==> src/rtl/bus_arb_pkg.sv <==
// Shared definitions for the external-bus arbiter: FSM encoding, owner codes
// and counter sizing.
package bus_arb_pkg;

    localparam int CNT_W = 4;

    typedef enum logic [1:0] {
        ST_CPU      = 2'd0,
        ST_HANDOVER = 2'd1,
        ST_DMA      = 2'd2,
        ST_GUARD    = 2'd3
    } state_e;

    localparam logic [1:0] OWN_CPU = 2'd0;

    // Pointer/winner width: ceil(log2(n)), never narrower than one bit.
    function automatic int ptr_width(input int n);
        return (n < 2) ? 1 : $clog2(n);
    endfunction

endpackage

==> src/rtl/bus_arb_rr_pick.sv <==
// Combinational round-robin picker: first set request at or after the
// pointer, scanning upward and wrapping modulo NREQ.
module rr_pick
    import bus_arb_pkg::*;
#(
    parameter int NREQ  = 2,
    parameter int PTR_W = ptr_width(NREQ)
) (
    input  logic [NREQ-1:0]  req_i,
    input  logic [PTR_W-1:0] ptr_i,
    output logic [PTR_W-1:0] win_o,
    output logic             vld_o
);

    logic [PTR_W-1:0] idx;

    // Scan from the far end back toward the pointer so the closest hit wins.
    always_comb begin
        win_o = '0;
        vld_o = 1'b0;
        idx   = '0;
        for (int k = NREQ - 1; k >= 0; k--) begin
            idx = PTR_W'((int'(ptr_i) + k) % NREQ);
            if (req_i[idx]) begin
                win_o = idx;
                vld_o = 1'b1;
            end
        end
    end

endmodule

==> src/rtl/bus_arb.sv <==
// Arbitrates the 65C02 external bus between the CPU and NREQ DMA requesters,
// stalling the CPU through RDY while a DMA burst owns the bus.
module bus_arb
    import bus_arb_pkg::*;
#(
    parameter int NREQ      = 2,
    parameter int MAX_BURST = 4,
    parameter int CPU_MIN   = 2
) (
    input  logic                 clk,
    input  logic                 RST,
    input  logic [15:0]          cpu_ab,
    input  logic [7:0]           cpu_do,
    input  logic                 cpu_we,
    output logic                 RDY,
    input  logic [NREQ-1:0]      req,
    output logic [NREQ-1:0]      gnt,
    input  logic [16*NREQ-1:0]   dma_ab,
    input  logic [8*NREQ-1:0]    dma_do,
    input  logic [NREQ-1:0]      dma_we,
    output logic [15:0]          AB,
    output logic [7:0]           DO,
    output logic                 WE,
    output logic [1:0]           owner
);

    localparam int PTR_W = ptr_width(NREQ);

    state_e             state_q;
    logic               rdy_q;
    logic [NREQ-1:0]    gnt_q;
    logic [1:0]         owner_q;
    logic [PTR_W-1:0]   ptr_q;
    logic [PTR_W-1:0]   win_q;
    logic [CNT_W-1:0]   burst_q;
    logic [CNT_W-1:0]   guard_q;

    logic [PTR_W-1:0]   ptr_d;
    logic [CNT_W-1:0]   burst_d;
    logic [CNT_W-1:0]   guard_d;
    logic [PTR_W-1:0]   pick_win;
    logic               pick_vld;
    logic               burst_end;

    rr_pick #(
        .NREQ  (NREQ),
        .PTR_W (PTR_W)
    ) u_pick (
        .req_i (req),
        .ptr_i (ptr_q),
        .win_o (pick_win),
        .vld_o (pick_vld)
    );

    // A dropped request ends the burst at the edge where it is first seen low.
    assign burst_end = !req[win_q] || (burst_q == CNT_W'(MAX_BURST));
    assign burst_d   = burst_q + 1'b1;
    assign guard_d   = guard_q - 1'b1;
    assign ptr_d     = (int'(win_q) == NREQ - 1) ? '0 : win_q + 1'b1;

    always_ff @(posedge clk or negedge RST) begin
        if (!RST) begin
            state_q <= ST_CPU;
            rdy_q   <= 1'b1;
            gnt_q   <= '0;
            owner_q <= OWN_CPU;
            ptr_q   <= '0;
            win_q   <= '0;
            burst_q <= '0;
            guard_q <= '0;
        end else begin
            case (state_q)
                ST_CPU: begin
                    // Never stall the core in the middle of a write cycle.
                    if (|req && !cpu_we && guard_q == '0) begin
                        state_q <= ST_HANDOVER;
                        rdy_q   <= 1'b0;
                    end
                end
                ST_HANDOVER: begin
                    if (pick_vld) begin
                        state_q <= ST_DMA;
                        gnt_q   <= NREQ'(1) << pick_win;
                        owner_q <= 2'(pick_win) + 2'd1;
                        win_q   <= pick_win;
                        burst_q <= CNT_W'(1);
                    end else begin
                        state_q <= ST_CPU;
                        rdy_q   <= 1'b1;
                    end
                end
                ST_DMA: begin
                    if (burst_end) begin
                        state_q <= ST_GUARD;
                        gnt_q   <= '0;
                        owner_q <= OWN_CPU;
                        rdy_q   <= 1'b1;
                        ptr_q   <= ptr_d;
                        guard_q <= CNT_W'(CPU_MIN);
                    end else begin
                        burst_q <= burst_d;
                    end
                end
                ST_GUARD: begin
                    if (guard_q <= CNT_W'(1)) begin
                        guard_q <= '0;
                        state_q <= ST_CPU;
                    end else begin
                        guard_q <= guard_d;
                    end
                end
                default: state_q <= ST_CPU;
            endcase
        end
    end

    assign RDY   = rdy_q;
    assign gnt   = gnt_q;
    assign owner = owner_q;

    always_comb begin
        AB = cpu_ab;
        DO = cpu_do;
        WE = cpu_we;
        if (owner_q != OWN_CPU) begin
            AB = dma_ab[16*win_q +: 16];
            DO = dma_do[8*win_q +: 8];
            WE = dma_we[win_q];
        end
    end

endmodule

==> config.mk <==
export PLATFORM = ihp-sg13g2
export DESIGN_NAME = bus_arb
export DESIGN_NICKNAME = d
export VERILOG_FILES = /design/src/rtl/bus_arb_pkg.sv /design/src/rtl/bus_arb_rr_pick.sv /design/src/rtl/bus_arb.sv
export SDC_FILE = /design/constraint.sdc
export NUM_CORES = 1
export LEC_CHECK = 0
export BUFFER_PORTS_ARGS = -buffer_cell sg13g2_buf_2
export CAP_MARGIN = 15
export CORE_UTILIZATION = 43
export CTS_CLUSTER_DIAMETER = 30
export DETAILED_ROUTE_END_ITERATION = 8
export GPL_ROUTABILITY_DRIVEN = 0
export GPL_TIMING_DRIVEN = 1
export HOLD_SLACK_MARGIN = 0.12
export PLACE_DENSITY = 0.87
export RECOVER_POWER = 100
export SYNTH_ARGS = -nofsm -noshare
export SYNTH_HDL_FRONTEND = slang
export SYNTH_HIERARCHICAL = 1
export SYNTH_SLANG_ARGS = --single-unit
==> constraint.sdc <==
create_clock -name clk -period 1.2 [get_ports clk]
set_clock_uncertainty 0.05 [all_clocks]
set_input_delay 0.06 -clock clk [delete_from_list [all_inputs] [get_ports clk]]
set_output_delay 0.06 -clock clk [all_outputs]
set_load 0.1 [all_outputs]
==> ihp-sg13g2_excerpts/config.mk <==
# Excerpt of ihp-sg13g2/config.mk
# A value set with ?= is a default, which the design's own settings replace.
export DONT_USE_CELLS += \
sg13g2_lgcp_1 \
sg13g2_sighold \
sg13g2_slgcp_1 \
sg13g2_dfrbp_2
export IO_PLACER_V ?= Metal2
export IO_PLACER_H ?= Metal3
export MIN_ROUTING_LAYER    ?= Metal2
export MAX_ROUTING_LAYER    ?= Metal5
==> ihp-sg13g2_excerpts/tech.lef <==
# Excerpt of ihp-sg13g2/lef/sg13g2_tech.lef
LAYER Metal2
  TYPE ROUTING ;
  DIRECTION VERTICAL ;
  PITCH 0.48 ;
  WIDTH 0.20 ;
END Metal2
LAYER Metal3
  TYPE ROUTING ;
  DIRECTION HORIZONTAL ;
  PITCH 0.42 ;
  WIDTH 0.20 ;
END Metal3
LAYER Metal4
  TYPE ROUTING ;
  DIRECTION VERTICAL ;
  PITCH 0.48 ;
  WIDTH 0.20 ;
END Metal4
LAYER Metal5
  TYPE ROUTING ;
  DIRECTION HORIZONTAL ;
  PITCH 0.42 ;
  WIDTH 0.20 ;
END Metal5
# Excerpt of ihp-sg13g2/lef/sg13g2_stdcell.lef
SITE CoreSite
  CLASS CORE ;
  SIZE 0.48 BY 3.78 ;
END CoreSite
==> ihp-sg13g2_excerpts/setRC.tcl <==
# Excerpt of ihp-sg13g2/setRC.tcl
# kohm/um and pF/um, for estimates until the routed wires are extracted.
set_layer_rc -layer Metal2 -resistance 2.53519E-03 -capacitance 1.69121E-04
set_layer_rc -layer Metal3 -resistance 1.54329E-03 -capacitance 1.82832E-04
set_layer_rc -layer Metal4 -resistance 6.31424E-04 -capacitance 1.66454E-04
set_layer_rc -layer Metal5 -resistance 6.84051E-04 -capacitance 8.57431E-05
set_wire_rc -signal -resistance 2.07259E-03 -capacitance 1.73072E-04
set_wire_rc -clock -resistance 2.48603E-03 -capacitance 1.44812E-04
==> ihp-sg13g2_excerpts/cells.lib <==
/* An excerpt, not the whole library; the values are those that the flow read. It holds, for a
   selection of cell families, the type with the most instances after synthesis of the first run.
   Some cells of the worst setup path after layout of the first run are included. Some of that
   path's arcs have their delay table, with only the index points near the path's slews and loads.
   Other cells, attributes and tables are omitted. */
/* ihp-sg13g2/lib/sg13g2_stdcell_typ_1p20V_25C.lib */
library (sg13g2_stdcell_typ_1p20V_25C) {
  delay_model : table_lookup;
  capacitive_load_unit (1,pf);
  leakage_power_unit : "1pW";
  time_unit : "1ns";
  voltage_unit : "1V";
  nom_temperature : 25;
  nom_voltage : 1.2;
  operating_conditions (sg13g2_stdcell_typ_1p20V_25C) {
    process : 1;
    temperature : 25;
    voltage : 1.2;
  }
  lu_table_template (TIMING_DELAY_7x7ds1) {
    variable_1 : input_net_transition;
    variable_2 : total_output_net_capacitance;
  }
  cell (sg13g2_a21oi_1) {
    area : 9.072;
    cell_leakage_power : 114.477;
    pin (Y) {
      direction : "output";
      function : "!((A1*A2)+B1)";
      timing () {
        related_pin : "A1";
        timing_sense : negative_unate;
        timing_type : combinational;
        cell_fall (TIMING_DELAY_7x7ds1) {
          index_1 ("0.0186, 0.0966");
          index_2 ("0.001, 0.0234");
          values ( \
            "0.0394872, 0.134277", \
            "0.0686326, 0.176287" \
          );
        }
      }
    }
    pin (A1) {
      direction : "input";
      capacitance : 0.00301392;
    }
    pin (A2) {
      direction : "input";
      capacitance : 0.00304949;
    }
    pin (B1) {
      direction : "input";
      capacitance : 0.00287829;
    }
  }
  cell (sg13g2_and2_1) {
    area : 9.072;
    cell_leakage_power : 137.61;
    pin (X) {
      direction : "output";
      function : "(A*B)";
    }
    pin (A) {
      direction : "input";
      capacitance : 0.00254256;
    }
    pin (B) {
      direction : "input";
      capacitance : 0.00253612;
    }
  }
  cell (sg13g2_buf_16) {
    area : 45.36;
    pin (X) {
      direction : "output";
      function : "A";
      timing () {
        related_pin : "A";
        timing_sense : positive_unate;
        timing_type : combinational;
        cell_rise (TIMING_DELAY_7x7ds1) {
          index_1 ("0.174, 0.3294, 0.6408");
          index_2 ("0.001, 0.3744");
          values ( \
            "0.118026, 0.195208", \
            "0.153532, 0.234971", \
            "0.20233, 0.294003" \
          );
        }
      }
    }
    pin (A) {
      direction : "input";
      capacitance : 0.0170499;
    }
  }
  cell (sg13g2_buf_2) {
    area : 9.072;
    pin (X) {
      direction : "output";
      function : "A";
      timing () {
        related_pin : "A";
        timing_sense : positive_unate;
        timing_type : combinational;
        cell_rise (TIMING_DELAY_7x7ds1) {
          index_1 ("0.0186, 0.0966");
          index_2 ("0.001, 0.0468");
          values ( \
            "0.0560683, 0.126202", \
            "0.0935084, 0.164723" \
          );
        }
      }
    }
    pin (A) {
      direction : "input";
      capacitance : 0.00261926;
    }
  }
  cell (sg13g2_dfrbpq_2) {
    area : 50.8032;
    pin (Q) {
      direction : "output";
      function : "IQ";
      timing () {
        related_pin : "CLK";
        timing_sense : non_unate;
        timing_type : rising_edge;
        cell_fall (TIMING_DELAY_7x7ds1) {
          index_1 ("0.0186, 0.0966");
          index_2 ("0.001, 0.0468");
          values ( \
            "0.166796, 0.229169", \
            "0.204373, 0.266674" \
          );
        }
      }
    }
    pin (CLK) {
      direction : "input";
      capacitance : 0.00277906;
    }
    pin (D) {
      direction : "input";
      capacitance : 0.00142328;
    }
    pin (RESET_B) {
      direction : "input";
      capacitance : 0.00513072;
    }
    ff (IQ,IQN) {
      clear : "RESET_B'";
      clocked_on : "CLK";
      next_state : "D";
    }
  }
  cell (sg13g2_inv_2) {
    area : 7.2576;
    pin (Y) {
      direction : "output";
      function : "!(A)";
      timing () {
        related_pin : "A";
        timing_sense : negative_unate;
        timing_type : combinational;
        cell_rise (TIMING_DELAY_7x7ds1) {
          index_1 ("0.0186, 0.0966");
          index_2 ("0.001, 0.0468");
          values ( \
            "0.0178818, 0.0843021", \
            "0.0336635, 0.126716" \
          );
        }
      }
    }
    pin (A) {
      direction : "input";
      capacitance : 0.00567488;
    }
  }
  cell (sg13g2_nand2_1) {
    area : 7.2576;
    cell_leakage_power : 81.2456;
    pin (Y) {
      direction : "output";
      function : "!(A*B)";
    }
    pin (A) {
      direction : "input";
      capacitance : 0.00288593;
    }
    pin (B) {
      direction : "input";
      capacitance : 0.00297812;
    }
  }
  cell (sg13g2_o21ai_1) {
    area : 9.072;
    cell_leakage_power : 126.64;
    pin (Y) {
      direction : "output";
      function : "!((A1+A2)*B1)";
      timing () {
        related_pin : "A2";
        timing_sense : negative_unate;
        timing_type : combinational;
        cell_rise (TIMING_DELAY_7x7ds1) {
          index_1 ("0.0186, 0.0966");
          index_2 ("0.001, 0.0234");
          values ( \
            "0.0584838, 0.216364", \
            "0.0878974, 0.251992" \
          );
        }
      }
    }
    pin (A1) {
      direction : "input";
      capacitance : 0.00337155;
    }
    pin (A2) {
      direction : "input";
      capacitance : 0.0033406;
    }
    pin (B1) {
      direction : "input";
      capacitance : 0.00320963;
    }
  }
}
# Word level (Yosys, flattened, before mapping)
# Index checks and enable logic that the tools add are counted.
# totals
ff_bits	17
latch_bits	0
ramBits	0
romBits	0
input_bits	79
output_inout_bits	30
elab_cells	85
n_memories	0
# classes
addsub	5
n_mul	0
div	0
n_lt_le_gt_ge	4
n_eq_ne	10
shifts	3
n_mux	36
bitwise_logic	0
n_reduce_logical	19
# op_table
op	n
variable part select 32 x 6 -> 16 bit	1
two-way mux 1 bit	17
two-way mux 16 bit	1
two-way mux 4 bit	4
case mux 4 bit (2 select lines)	2
variable part select 16 x 5 -> 8 bit	1
two-way mux 2 bit	7
!= test 2 bit, second input constant	6
AND reduction 3 bit	3
two-way mux 8 bit	1
case mux 2 bit (2 select lines)	2
case mux 2 bit (4 select lines)	1
less-than comparator 1 x 2 -> 1 bit, second input constant	3
AND reduction 2 bit	3
nonzero test 2 bit	3
adder 4 x 1 -> 4 bit, second input constant	1
equality test 2 bit, second input constant	2
equality test 4 x 3 -> 1 bit, second input constant	1
<= comparator 4 x 1 -> 1 bit, second input constant	1
zero test 4 bit	1
AND reduction 4 bit	1
subtractor 4 x 1 -> 4 bit, second input constant	1
case mux 1 bit (3 select lines)	1
nonzero test 3 bit	1
9 further kinds	12

# Logic depth before layout (Yosys ltp)
# Gate-level depths: netlist of the first run.
# logic_depth
depth_word	8
mapped_depth	5
ltp_nobuf	4

# By module
# Netlist of the first run, hierarchy kept.
# modules_own_cells
module	instances	cells_each	area_per_inst_um2	seq_area_each_um2
bus_arb	1	195	2349.6	734.8
rr_pick	1	3	27.2	0.0

# Least setup slack after synthesis of the first run
# No wires, ideal clock.
# synth_timing
kind	reg2out
from	reg, netlist name gnt[0]
to	out AB[0]
t_arrival_ns	1.566
slack_ns	-0.476
path_stages_with_launch	4
n_path_buf	1
cell_sequence	dfrbpq_1 > nor2_1 > buf_1 > o21ai_1
# synth_rtl
item	line	text
end: declaration	bus_arb.sv:21	output logic [15:0] AB,

# Final worst setup path of the first run
# layout_timing
from	reg win_q
to	out AB[15]
# layout_between
elab_chain_len	2
# layout_rtl
item	line	text
start: declaration	bus_arb.sv:34	logic [PTR_W-1:0] win_q;
start signal: assignment	bus_arb.sv:85	win_q <= pick_win;
variable part select 32 x 6 -> 16 bit	bus_arb.sv:126	AB = dma_ab[16*win_q +: 16];
two-way mux 16 bit	bus_arb.sv:125	if (owner_q != OWN_CPU) begin
# No other way between the ends.

# Use of the excerpt's cells after synthesis of the first run
# synth_cell_usage
cell	n	area_um2
nand2_1	36	261.3
o21ai_1	33	299.4
a21oi_1	30	272.2
and2_1	29	263.1
buf_2	2	18.1
types not in the excerpt (18)	68	1262.8
total	198	2376.8

# Worst setup path after layout of the first run, arc by arc
# Loads are pin plus wire capacitance. Wire resistance can move a delay away from a plain table lookup.
# layout_path_start
kind	reg2out
launch_clk_at_ns	0.1852
# layout_path_arcs
cell	arc	edges	wire_delay_in_ns	in_slew_ns	fanout	output_load_pF	arc_delay_ns	out_arrival_ns
dfrbpq_2	CLK->Q	rise->fall	0.0000	0.0364	6	0.0326	0.2180	0.4032
inv_2	A->Y	fall->rise	0.0006	0.0624	7	0.0376	0.0913	0.4951
buf_2	A->X	rise->rise	0.0008	0.0898	7	0.0347	0.1423	0.6383
a21oi_1	A1->Y	rise->fall	0.0003	0.0808	1	0.0060	0.0860	0.7246
o21ai_1	A2->Y	fall->rise	0.0001	0.0623	1	0.0218	0.2249	0.9496
buf_16	A->X	rise->rise	0.0003	0.2426	1	0.1070	0.1546	1.1045
# layout_capture
t_arrival_ns	1.1080
required_ns	1.0900
slack_ns	-0.0180

==> results of run 1 <==
[cells by family (layout without fill, tap and decap cells)]
group / after synthesis / after routing
AO/OA/AOI/OAI: 72 / 72
buffers and inverters: 18 / 149
AND/OR/NAND/NOR: 90 / 90
multiplexers: 3 / 3
flip-flops: 15 / 15
[timing repair]
item | CTS | global route
pin swaps | 8 | 16
hold buffers | 2 | 0
setup buffers | 6 | 1
resized for setup | 11 | 7
gates cloned | 0 | 0
hold endpoints to repair | 9 | 0
endpoints found under the setup margin | 25 | 25
[synth_stat cells]
master	n	share of area (%)
nand2b_1	2	0.76
nor3_1	5	1.9
a221oi_1	2	1.2
buf_2	2	0.76
a22oi_1	1	0.46
a21o_1	6	3.2
mux2_1	2	1.5
or2_1	3	1.1
nor2b_1	4	1.5
nand3_1	6	2.3
nand2_1	36	11
mux2_2	1	0.84
a21oi_1	30	11
dfrbpq_1	15	31
inv_1	6	1.4
buf_1	9	2.7
or4_1	1	0.61
nand3b_1	1	0.53
and2_1	29	11
nor4_1	1	0.46
o21ai_1	33	13
nor2_1	2	0.61
buf_8	1	0.99
[cell type report]
class                   count  area, µm²
clock inverters             1      5.443
inverters                   6      34.47
clock buffers               7      87.09
fillers                   160      771.1
multi-input cells         165       1510
flip-flops and latches     15      740.3
repair buffers            135       2161
[metrics by stage]
step	instances	hold slack, ns	setup TNS (ns)	area, µm²
2_1_floorplan	198	0.1070	-5.103	2437
3_3_place_gp	313	0.2570	0	4311
3_5_place_dp	313	0.2657	-0.01155	4311
4_1_cts	328	0.1257	-0.02659	4527
5_1_grt	329	0.1581	-1.468	4538
6_report	329	0.1358	-0.02051	4538
[worst reg2reg max path, stage by stage (launching register included)]
cell,delay [ns]
dfrbpq_2,0.23
buf_1,0.09
mux2_1,0.24
and2_1,0.14
a21o_1,0.14
a21o_1,0.12
[cells in the final DEF (no fill, tap or decap)]
cell type and instances:
a21oi_2 1, buf_8 2, inv_1 6, mux2_1 3
and2_1 29, dfrbpq_1 12, buf_4 8, dfrbpq_2 3
a221oi_1 2, buf_16 25, or2_1 3, nand3b_1 1
a21o_1 6, nand2b_1 2, nor2_2 1, nor4_1 1
inv_2 1, a22oi_1 1, o21ai_1 33, buf_1 19
nor2_1 1, nor3_1 5, a21oi_1 29, nand3_1 6
buf_2 86, or4_1 1, nand2_1 36, dlygate4sd3_1 2
nor2b_1 4
[layer usage]
metal	global-route usage, %	vias up	part of all wire, %
Metal2	31.40	925	53
Metal1	-	952	-
Metal3	14.05	158	36
Metal4	1.897	2	11
Metal5	0	-	0.12
[sequential cells by signal, summed over array words and instances (netlist names)]
register,cells
RDY,1
burst_q,4
gnt,2
guard_q,4
ptr_q,1
state_q,2
win_q,1
[power groups by stage]
stage	registers (mW)	logic [mW]	clock network, mW
6_report	1.09	5.38	0.303
3_3_place_gp	1.06	5.09	0
5_1_grt	1.11	5.58	0.331
2_1_floorplan	1.12	2.74	0
3_5_place_dp	1.09	5.17	0
4_1_cts	1.08	5.31	0.305
[worst paths after layout]
kind                                    to  slack [ns]  cells past startpoint
worst max-delay path                AB[15]       -0.02                      5
worst min-delay path                 win_q        0.14                      4
worst max register to register  guard_q[0]        0.09                      5
worst min register to register       ptr_q        0.28                      1
max in group asynchronous       state_q[1]        0.26                      3
min in group asynchronous           gnt[1]        0.54                      2
==> flow_summary_export.csv, run 1 <==
group,metric,value,unit
outcome,status,"complete, but fails checks",
outcome,failing_checks,"negative setup slack",
sta,setup_viol_count_final,2,
pwr,peakVddDrop,18.15,mV
critical_path,path_max_fanout,7,
pwr,cell_internal_pwr,3.482,mW
critical_path,cp_cell_sequence,"inv_2 > buf_2 > a21oi_1 > o21ai_1 > buf_16",
detailed_routing,iteration_0_drc_markers,162,
global_routing,vias_in_the_first_global_route,1904,
synthesis,synth-seq-area-share,30.92,%
critical_path,criticalPathCategory,"reg2out",
job,max-cap-violations,0,
detailed_routing,route.vias.total,2037,
sta,rsz0062_at_grt,"true",
clocking,clkSlewWorstSetupHoldPaths,0.04,ns
detailed_routing,routedLengthmetal2,5110,µm
critical_path,worst_path_dominant_cell_family,"buffers and inverters",
sta,layout_min_cycle_time,1.218,ns
critical_path,endpoint_kind,"output port",
placed_design,pre_cts_ws,-0.01155,ns
pwr,fin_total_pwr,6.778,mW
pwr,cellPowerDensity,1494,nW/µm²
detailed_routing,firstDrtPassIters,4,
critical_path,r2r_start,"win_q",
detailed_routing,routed_wire_length,9692,µm
final_layout,antenna_cells_inserted,0,
synthesis,dominant_combinational_cell_family_by_area_after_synthesis,"simple AND/OR/NAND/NOR gates",
final_layout,finalCoreUtilization,85.48,%
critical_path,critPathMaxStageDelay,0.22,ns
floorplanning,die_w,109.3,µm
synthesis,mappedNetlistArea,2377,µm²
critical_path,cpMaxStageDelayCell,"dfrbpq_2",
detailed_routing,detail_route.vias_per_cell,6.191,
floorplanning,ios,109,
critical_path,endpoint_required_time_on_the_critical_path,1.09,ns
detailed_routing,final_antenna_net_count,0,
clocking,htreeDepth,2,
pwr,pwr-share-seq,16.1,%
floorplanning,die-area,11960,µm²
synthesis,synth_seq_cells,15,
sta,max-slew-margin-rel,82.97,%
floorplanning,chipHeight,109.3,µm
detailed_routing,detail_route.drc_violations,0,
global_routing,grt_start_max_net_pins,9,
pwr,power.leakage,113.6,nW
sta,worst_case_setup_margin_in_the_final_layout,-0.01802,ns
synthesis,synthesis.yosys.warnings,4,
critical_path,critPathLaunch,"win_q",
sta,final-hold-violation-count,0,
sta,timing.final.crit_share,101.5,%
clocking,cts_root_buffer,"buf_4",
floorplanning,rows,19,
synthesis,synth_xor_xnor_area_share,0,%
pwr,p_clk_share,4.5,%
sta,worst_pin_slew,0.4270,ns
clocking,clock_sinks,15,
clocking,cts_made_buffers,5,
synthesis,synth_cells,198,
pwr,power.switching_fraction,48.62,%
placed_design,port_buffers,108,
synthesis,yosysUniqueCellTypes,23,
detailed_routing,metal4_wirelength,1081,µm
sta,drv_fanout,0,
floorplanning,nWellTaps,0,
critical_path,timing.critical_path.arrival,1.11,ns
clocking,maximum_clock_insertion_buffer_count,2,
min_path,min_path_type,"in2reg",
pwr,p_switching,3.296,mW
critical_path,worstPathBufferInverterCount,3,
placed_design,place.detailed.hpwl,7763,µm
synthesis,syn_avg_cell_area,12.00,µm²
sta,fmax,821.0,MHz
detailed_routing,wl_per_cell,29.46,µm
min_path,min-delay-start,"req[1]",
floorplanning,placeableCoreArea,5309,µm²
sta,drv_slew,0,
synthesis,synth-compound-area-share,28.93,%
pwr,share_comb_of_total_power,79.4,%
global_routing,grt_pass1_wl,14260,µm
final_layout,layout_area_growth_over_synthesis,90.92,%
global_routing,overflow_left_after_global_routing,0,
final_layout,number_of_nets_in_the_layout,407,
synthesis,yosys-mux-area-fraction,2.366,%
final_layout,post_route_cells_drive_above_1_share,38.60,%
synthesis,post_synth_and_or_nand_nor_area_fraction,31.91,%
critical_path,element_type_at_the_critical_path_start,"flip-flop",
detailed_routing,total_metal3_wirelength_after_detailed_routing,3488,µm
clocking,tritoncts,"done",
clocking,clock_latency_at_the_later_pin_of_the_worst_skew_pair,0.19,ns
synthesis,mappedNetlistNets,277,
global_routing,track_usage,11.16,%
floorplanning,start_util,44.77,%
global_routing,antenna_found_initial,0,
No activity file was read; power rests on OpenSTA's default activity.
==> run 2, diff against run 1 <==
- CELL_PAD_IN_SITES_DETAIL_PLACEMENT: unset -> 0
- CELL_PAD_IN_SITES_GLOBAL_PLACEMENT: unset -> 1
- CORE_MARGIN: unset -> 20
- CORE_UTILIZATION: 43 -> 29
- PLACE_DENSITY: 0.87 -> 0.86
==> flow_summary_export.csv, run 2 (synthesized netlist as in run 1, its figures left out) <==
group,metric,value,unit
sta,fmax,860.0,MHz
clocking,htreeDepth,2,
sta,drv_slew,0,
final_layout,multi_input_comb_area,1504,µm²
critical_path,critPathMaxStageDelay,0.22,ns
job,max-cap-violations,0,
critical_path,setup_slack_of_the_most_critical_reg_to_reg_path,0.05,ns
floorplanning,ios,109,
floorplanning,placeableCoreArea,7845,µm²
floorplanning,start_util,30.30,%
final_layout,number_of_nets_in_the_layout,406,
critical_path,worst_path_dominant_cell_family,"buffers and inverters",
pwr,peakVddDrop,19.96,mV
critical_path,timing.rr.end,"guard_q[2]",
global_routing,grt_start_max_net_pins,9,
floorplanning,die-area,17040,µm²
global_routing,grt_pass1_wl,12540,µm
floorplanning,chipHeight,130.5,µm
sta,worst_pin_slew,0.4388,ns
detailed_routing,detail_route.vias_per_cell,5.256,
critical_path,endpoint_required_time_on_the_critical_path,1.09,ns
critical_path,criticalPathCategory,"reg2out",
sta,final-hold-violation-count,0,
critical_path,timing.critical_path.arrival,1.05,ns
clocking,maximum_clock_insertion_buffer_count,2,
final_layout,antenna_cells_inserted,0,
clocking,clock_sinks,15,
critical_path,path_max_fanout,8,
min_path,min_path_type,"in2reg",
sta,setup_viol_count_final,0,
sta,max-slew-margin-rel,82.50,%
placed_design,place.detailed.hpwl,7519,µm
clocking,cts_made_buffers,5,
final_layout,final-seq-area,740.3,µm²
global_routing,antenna_found_initial,0,
global_routing,vias_in_the_first_global_route,1685,
placed_design,port_buffers,108,
outcome,status,"finished clean",
detailed_routing,routed_wire_length,8692,µm
sta,rsz0062_at_grt,"true",
sta,drv_fanout,0,
detailed_routing,final_antenna_net_count,0,
critical_path,worstPathBufferInverterCount,2,
critical_path,element_type_at_the_critical_path_start,"flip-flop",
final_layout,mostFrequentLayoutCells,"79 x buf_2, 36 x nand2_1, 33 x o21ai_1",
critical_path,endpoint_kind,"output port",
critical_path,cpMaxStageDelayCell,"dfrbpq_2",
critical_path,r2r_start,"win_q",
min_path,hold_path_depth,5,
floorplanning,nWellTaps,0,
clocking,tritoncts,"done",
detailed_routing,iteration_0_drc_markers,63,
global_routing,track_usage,6.765,%
sta,timing.final.crit_share,96.90,%
final_layout,layout.cells.most_common,"buf_2",
detailed_routing,route.vias.total,1724,
detailed_routing,wl_per_cell,26.50,µm
clocking,clock_latency_at_the_later_pin_of_the_worst_skew_pair,0.18,ns
critical_path,cp_cell_sequence,"buf_2 > and2_1 > a21oi_1 > o21ai_1 > buf_16",
detailed_routing,detail_route.drc_violations,0,
global_routing,overflow_left_after_global_routing,0,
final_layout,post_route_cells_drive_above_1_share,38.11,%
floorplanning,die_w,130.5,µm
clocking,cts_root_buffer,"buf_4",
final_layout,fillers,423,
critical_path,worstRegToRegCells,5,
min_path,min-delay-start,"req[0]",
sta,hold-worst-slack,0.1739,ns
floorplanning,rows,23,
sta,layout_min_cycle_time,1.163,ns
pwr,cellPowerDensity,1475,nW/µm²
min_path,worstHoldEndpoint,"gnt[1]",
final_layout,reg.largest.list,"burst_q x4, guard_q x4",
clocking,clkSlewWorstSetupHoldPaths,0.04,ns
pwr,power.leakage,257.1,nW
final_layout,layout_area_growth_over_synthesis,94.12,%
detailed_routing,firstDrtPassIters,4,
final_layout,finalCoreUtilization,58.81,%
run 2: how the worst max path moves through the flow:
stage | start | end | slack, ns | depth (start not counted)
CTS | win_q | AB[2] | 0.0001 | 5
global route | win_q | AB[1] | -0.03 | 6
global placement | win_q | DO[0] | 0.06 | 6
finish | win_q | AB[2] | 0.04 | 5
detailed placement | win_q | DO[3] | 0.02 | 6
floorplan | gnt[1] | AB[0] | -0.20 | 3
run 2: tightest hold or removal path, delay by kind of cell:
| kind | cells | cell delay, ns |
|---|---|---|
| buf+inv | 1 | 0.07 |
| compound gates | 1 | 0.05 |
| simple gates | 3 | 0.19 |
run 2: cell type report:
type,instances,area share [%]
Clock inverter,1,0.1180
Multi-Input combinational cell,165,32.60
Clock buffer,7,1.888
Timing Repair Buffer,134,48.53
Sequential cell,15,16.04
Inverter,6,0.8258
run 2: power breakdown:
part	switching, mW	internal (mW)
Combinational	2.96	2.49
Clock	0.124	0.174
Sequential	0.129	0.937
run 2: layer usage:
metal / vias to the layer above / track usage [%] / routed length, µm
Metal5: - / 0 / 0
Metal4: 0 / 0.3582 / 232
Metal3: 17 / 11.43 / 4084
Metal2: 754 / 15.84 / 4375
Metal1: 953 / - / -
run 2: metrics by stage:
step           worst slack (ns)  total power [mW]  area, µm²  instances  TNS (ns)
3_5_place_dp            0.01794             6.344       4342        310         0
2_1_floorplan           -0.2044             3.853       2437        198    -5.103
4_1_cts               0.0001272             6.721       4534        324         0
6_report                0.03715             6.807       4614        328         0
3_3_place_gp            0.05890             6.297       4342        310         0
5_1_grt                -0.03075             7.083       4614        328   -0.2114
run 2: timing repair:
item,4_1_cts,5_1_grt
gates resized for setup,7,11
endpoints found under the setup margin,24,23
pin swaps,11,14
setup buffers,3,4
hold buffers,3,0
endpoints found under the hold margin,10,0
==> run 3, diff against run 2 <==
- ABC_AREA: unset -> 1
- PLACE_DENSITY: 0.86 -> 0.87
==> flow_summary_export.csv, run 3 <==
group,metric,value,unit
sta,layout_min_cycle_time,1.182,ns
clocking,clock_sinks,15,
final_layout,finish.instance_area,4699,µm²
detailed_routing,detail_route.drc_violations,0,
floorplanning,rows,23,
clocking,clkSlewWorstSetupHoldPaths,0.04,ns
critical_path,worstRegToRegCells,8,
sta,worst_case_setup_margin_in_the_final_layout,0.01811,ns
detailed_routing,routedLengthmetal2,5343,µm
final_layout,layout.cells.most_common,"buf_2",
synthesis,synth_xor_xnor_area_share,0.6081,%
sta,fmax,846.1,MHz
synthesis,post_synth_most_frequent_cells,"48 x nand2_1, 35 x inv_1, 32 x a21oi_1",
detailed_routing,routed_wire_length,8582,µm
global_routing,vias_in_the_first_global_route,1798,
floorplanning,placeableCoreArea,7845,µm²
critical_path,timing.critical_path.arrival,1.07,ns
sta,rsz0062_at_grt,"true",
global_routing,overflow_left_after_global_routing,0,
final_layout,antenna_cells_inserted,0,
job,max-cap-violations,0,
clocking,htreeDepth,2,
final_layout,post_route_cells_drive_above_1_share,39.26,%
sta,timing.final.crit_share,98.49,%
critical_path,element_type_at_the_critical_path_start,"flip-flop",
sta,drv_slew,0,
synthesis,synth-seq-area-share,30.79,%
global_routing,antenna_found_initial,0,
synthesis,synth_seq_cells,15,
global_routing,track_usage,6.650,%
pwr,cellPowerDensity,1649,nW/µm²
floorplanning,ios,109,
synthesis,ys_top_cells_by_area,"dfrbpq_1 31%, nand2_1 15%, a21oi_1 12%",
critical_path,endpoint_required_time_on_the_critical_path,1.09,ns
clocking,clock_latency_at_the_later_pin_of_the_worst_skew_pair,0.18,ns
clocking,maximum_clock_insertion_buffer_count,2,
sta,drv_fanout,0,
clocking,tritoncts,"done",
synthesis,synth_top_cell_by_area,"dfrbpq_1",
synthesis,synthesis.yosys.warnings,4,
synthesis,synth_cells,212,
critical_path,path_max_fanout,7,
synthesis,synth-compound-area-share,28.24,%
detailed_routing,detail_route.vias_per_cell,5.181,
detailed_routing,total_metal3_wirelength_after_detailed_routing,3076,µm
floorplanning,die-area,17090,µm²
synthesis,mappedNetlistArea,2388,µm²
synthesis,post_synth_and_or_nand_nor_area_fraction,25.01,%
synthesis,syn_avg_cell_area,11.26,µm²
detailed_routing,firstDrtPassIters,4,
global_routing,grt_pass1_wl,12660,µm
min_path,hold_path_depth,4,
placed_design,place.detailed.hpwl,7512,µm
detailed_routing,final_antenna_net_count,0,
critical_path,endpoint_kind,"output port",
placed_design,pre_cts_ws,-0.05687,ns
synthesis,yosys.cell_count.top_type,"nand2_1",
pwr,peakVddDrop,39.98,mV
placed_design,port_buffers,108,
clocking,cts_made_buffers,5,
final_layout,reg.largest.list,"burst_q x4, guard_q x4",
clocking,cts_root_buffer,"buf_4",
synthesis,yosys-mux-area-fraction,0,%
synthesis,yosysUniqueCellTypes,22,
pwr,power.leakage,248.5,nW
min_path,min_path_type,"in2reg",
floorplanning,nWellTaps,0,
sta,max-slew-margin-rel,83.13,%
sta,setup_viol_count_final,0,
detailed_routing,metal4_wirelength,162,µm
critical_path,timing.rr.end,"burst_q[2]",
floorplanning,start_util,30.43,%
floorplanning,chipHeight,130.7,µm
floorplanning,die_w,130.7,µm
global_routing,grt_start_max_net_pins,9,
outcome,status,"finished clean",
final_layout,layout_area_growth_over_synthesis,96.81,%
detailed_routing,route.vias.total,1808,
detailed_routing,iteration_0_drc_markers,49,
synthesis,synth_ff_type,"dfrbpq_1",
final_layout,number_of_nets_in_the_layout,427,
detailed_routing,wl_per_cell,24.59,µm
placed_design,cell_area_placed,4371,µm²
critical_path,r2r_start,"win_q",
final_layout,mostFrequentLayoutCells,"83 x buf_2, 48 x nand2_1, 36 x inv_1",
critical_path,setup_slack_of_the_most_critical_reg_to_reg_path,0.09,ns
min_path,min-delay-start,"req[0]",
sta,final-hold-violation-count,0,
synthesis,mappedNetlistNets,291,
sta,worst_pin_slew,0.4229,ns
synthesis,dominant_combinational_cell_family_by_area_after_synthesis,"compound AO/OA/AOI/OAI gates",
synthesis,fraction_of_post_synthesis_cell_area_in_the_top_cell_type_by_area,30.79,%
critical_path,criticalPathCategory,"reg2out",
min_path,worstHoldEndpoint,"win_q",
## run 3: cell count changes after synthesis, sizes merged, moves of 4 or more
cell,before,now
a21o,6,2
a22oi,1,25
and2,29,0
inv,6,40
nand2,36,52
nor2,2,11
nor3,5,1
o21ai,33,8
## run 3: worst max-delay path by stage
stage | from | end | slack [ns] | depth (start not counted)
after global placement | gnt[0] | AB[3] | 0.14 | 6
final | gnt[0] | AB[5] | 0.02 | 7
after global routing | gnt[0] | AB[2] | -0.05 | 7
after CTS | gnt[1] | DO[4] | 0.01 | 7
after detailed placement | gnt[0] | AB[13] | -0.06 | 7
after floorplan | gnt[0] | AB[10] | -0.15 | 4
## run 3: routing by layer
layer,part of all wire (%),GRT usage (%)
Metal3,36,8.821
Metal4,1.9,0
Metal2,62,19.17
Metal5,0,0
## run 3: final cells by class
type                       instances  area (µm²)
inverter                          40       241.3
fill                             440        3146
clock inverter                     1       5.443
timing repair buffer             141        2335
multi-input combinational        145        1290
clock buffer                       7       87.09
sequential                        15       740.3
## run 3: kinds of logic (layout without fill, tap and decap cells)
kind of cell / Yosys count / count (layout)
xor gates and xnor gates: 1 / 1
DFF: 15 / 15
AOI/OAI and AO/OA: 68 / 68
and+or+nand+nor: 76 / 76
buffers and inverters: 52 / 189
## run 3: power breakdown
group          switching, mW  internal, mW
Sequential             0.136         0.975
Clock                  0.123         0.174
Combinational           3.45          2.89
## run 3: worst max-delay path, cell delays in order, from the launching register on
cell and delay [ns]:
dfrbpq_2 0.18, nor2_2 0.08, buf_2 0.11, buf_8 0.08
buf_2 0.09, a21oi_1 0.04, a22oi_1 0.17, buf_16 0.14
## run 3: timing repair
item / in CTS / in global routing
setup buffers: 4 / 2
pin swaps: 8 / 8
setup endpoints to repair: 25 / 22
hold buffers: 3 / 0
resized for setup: 17 / 6
hold endpoints to repair: 10 / 0
## run 3: through the flow
| step | power [mW] | instances | utilization, % | hold WS, ns | TNS (ns) |
|---|---|---|---|---|---|
| 2_1_floorplan | 4.197 | 212 | - | 0.1070 | -3.598 |
| 3_3_place_gp | 7.036 | 331 | 55.62 | 0.2262 | 0 |
| 3_5_place_dp | 7.105 | 332 | 55.71 | 0.2222 | -0.2421 |
| 4_1_cts | 7.642 | 347 | 59.00 | 0.1242 | 0 |
| 5_1_grt | 8.049 | 349 | 59.90 | 0.1251 | -0.2131 |
| 6_report | 7.749 | 349 | 59.90 | 0.1266 | 0 |
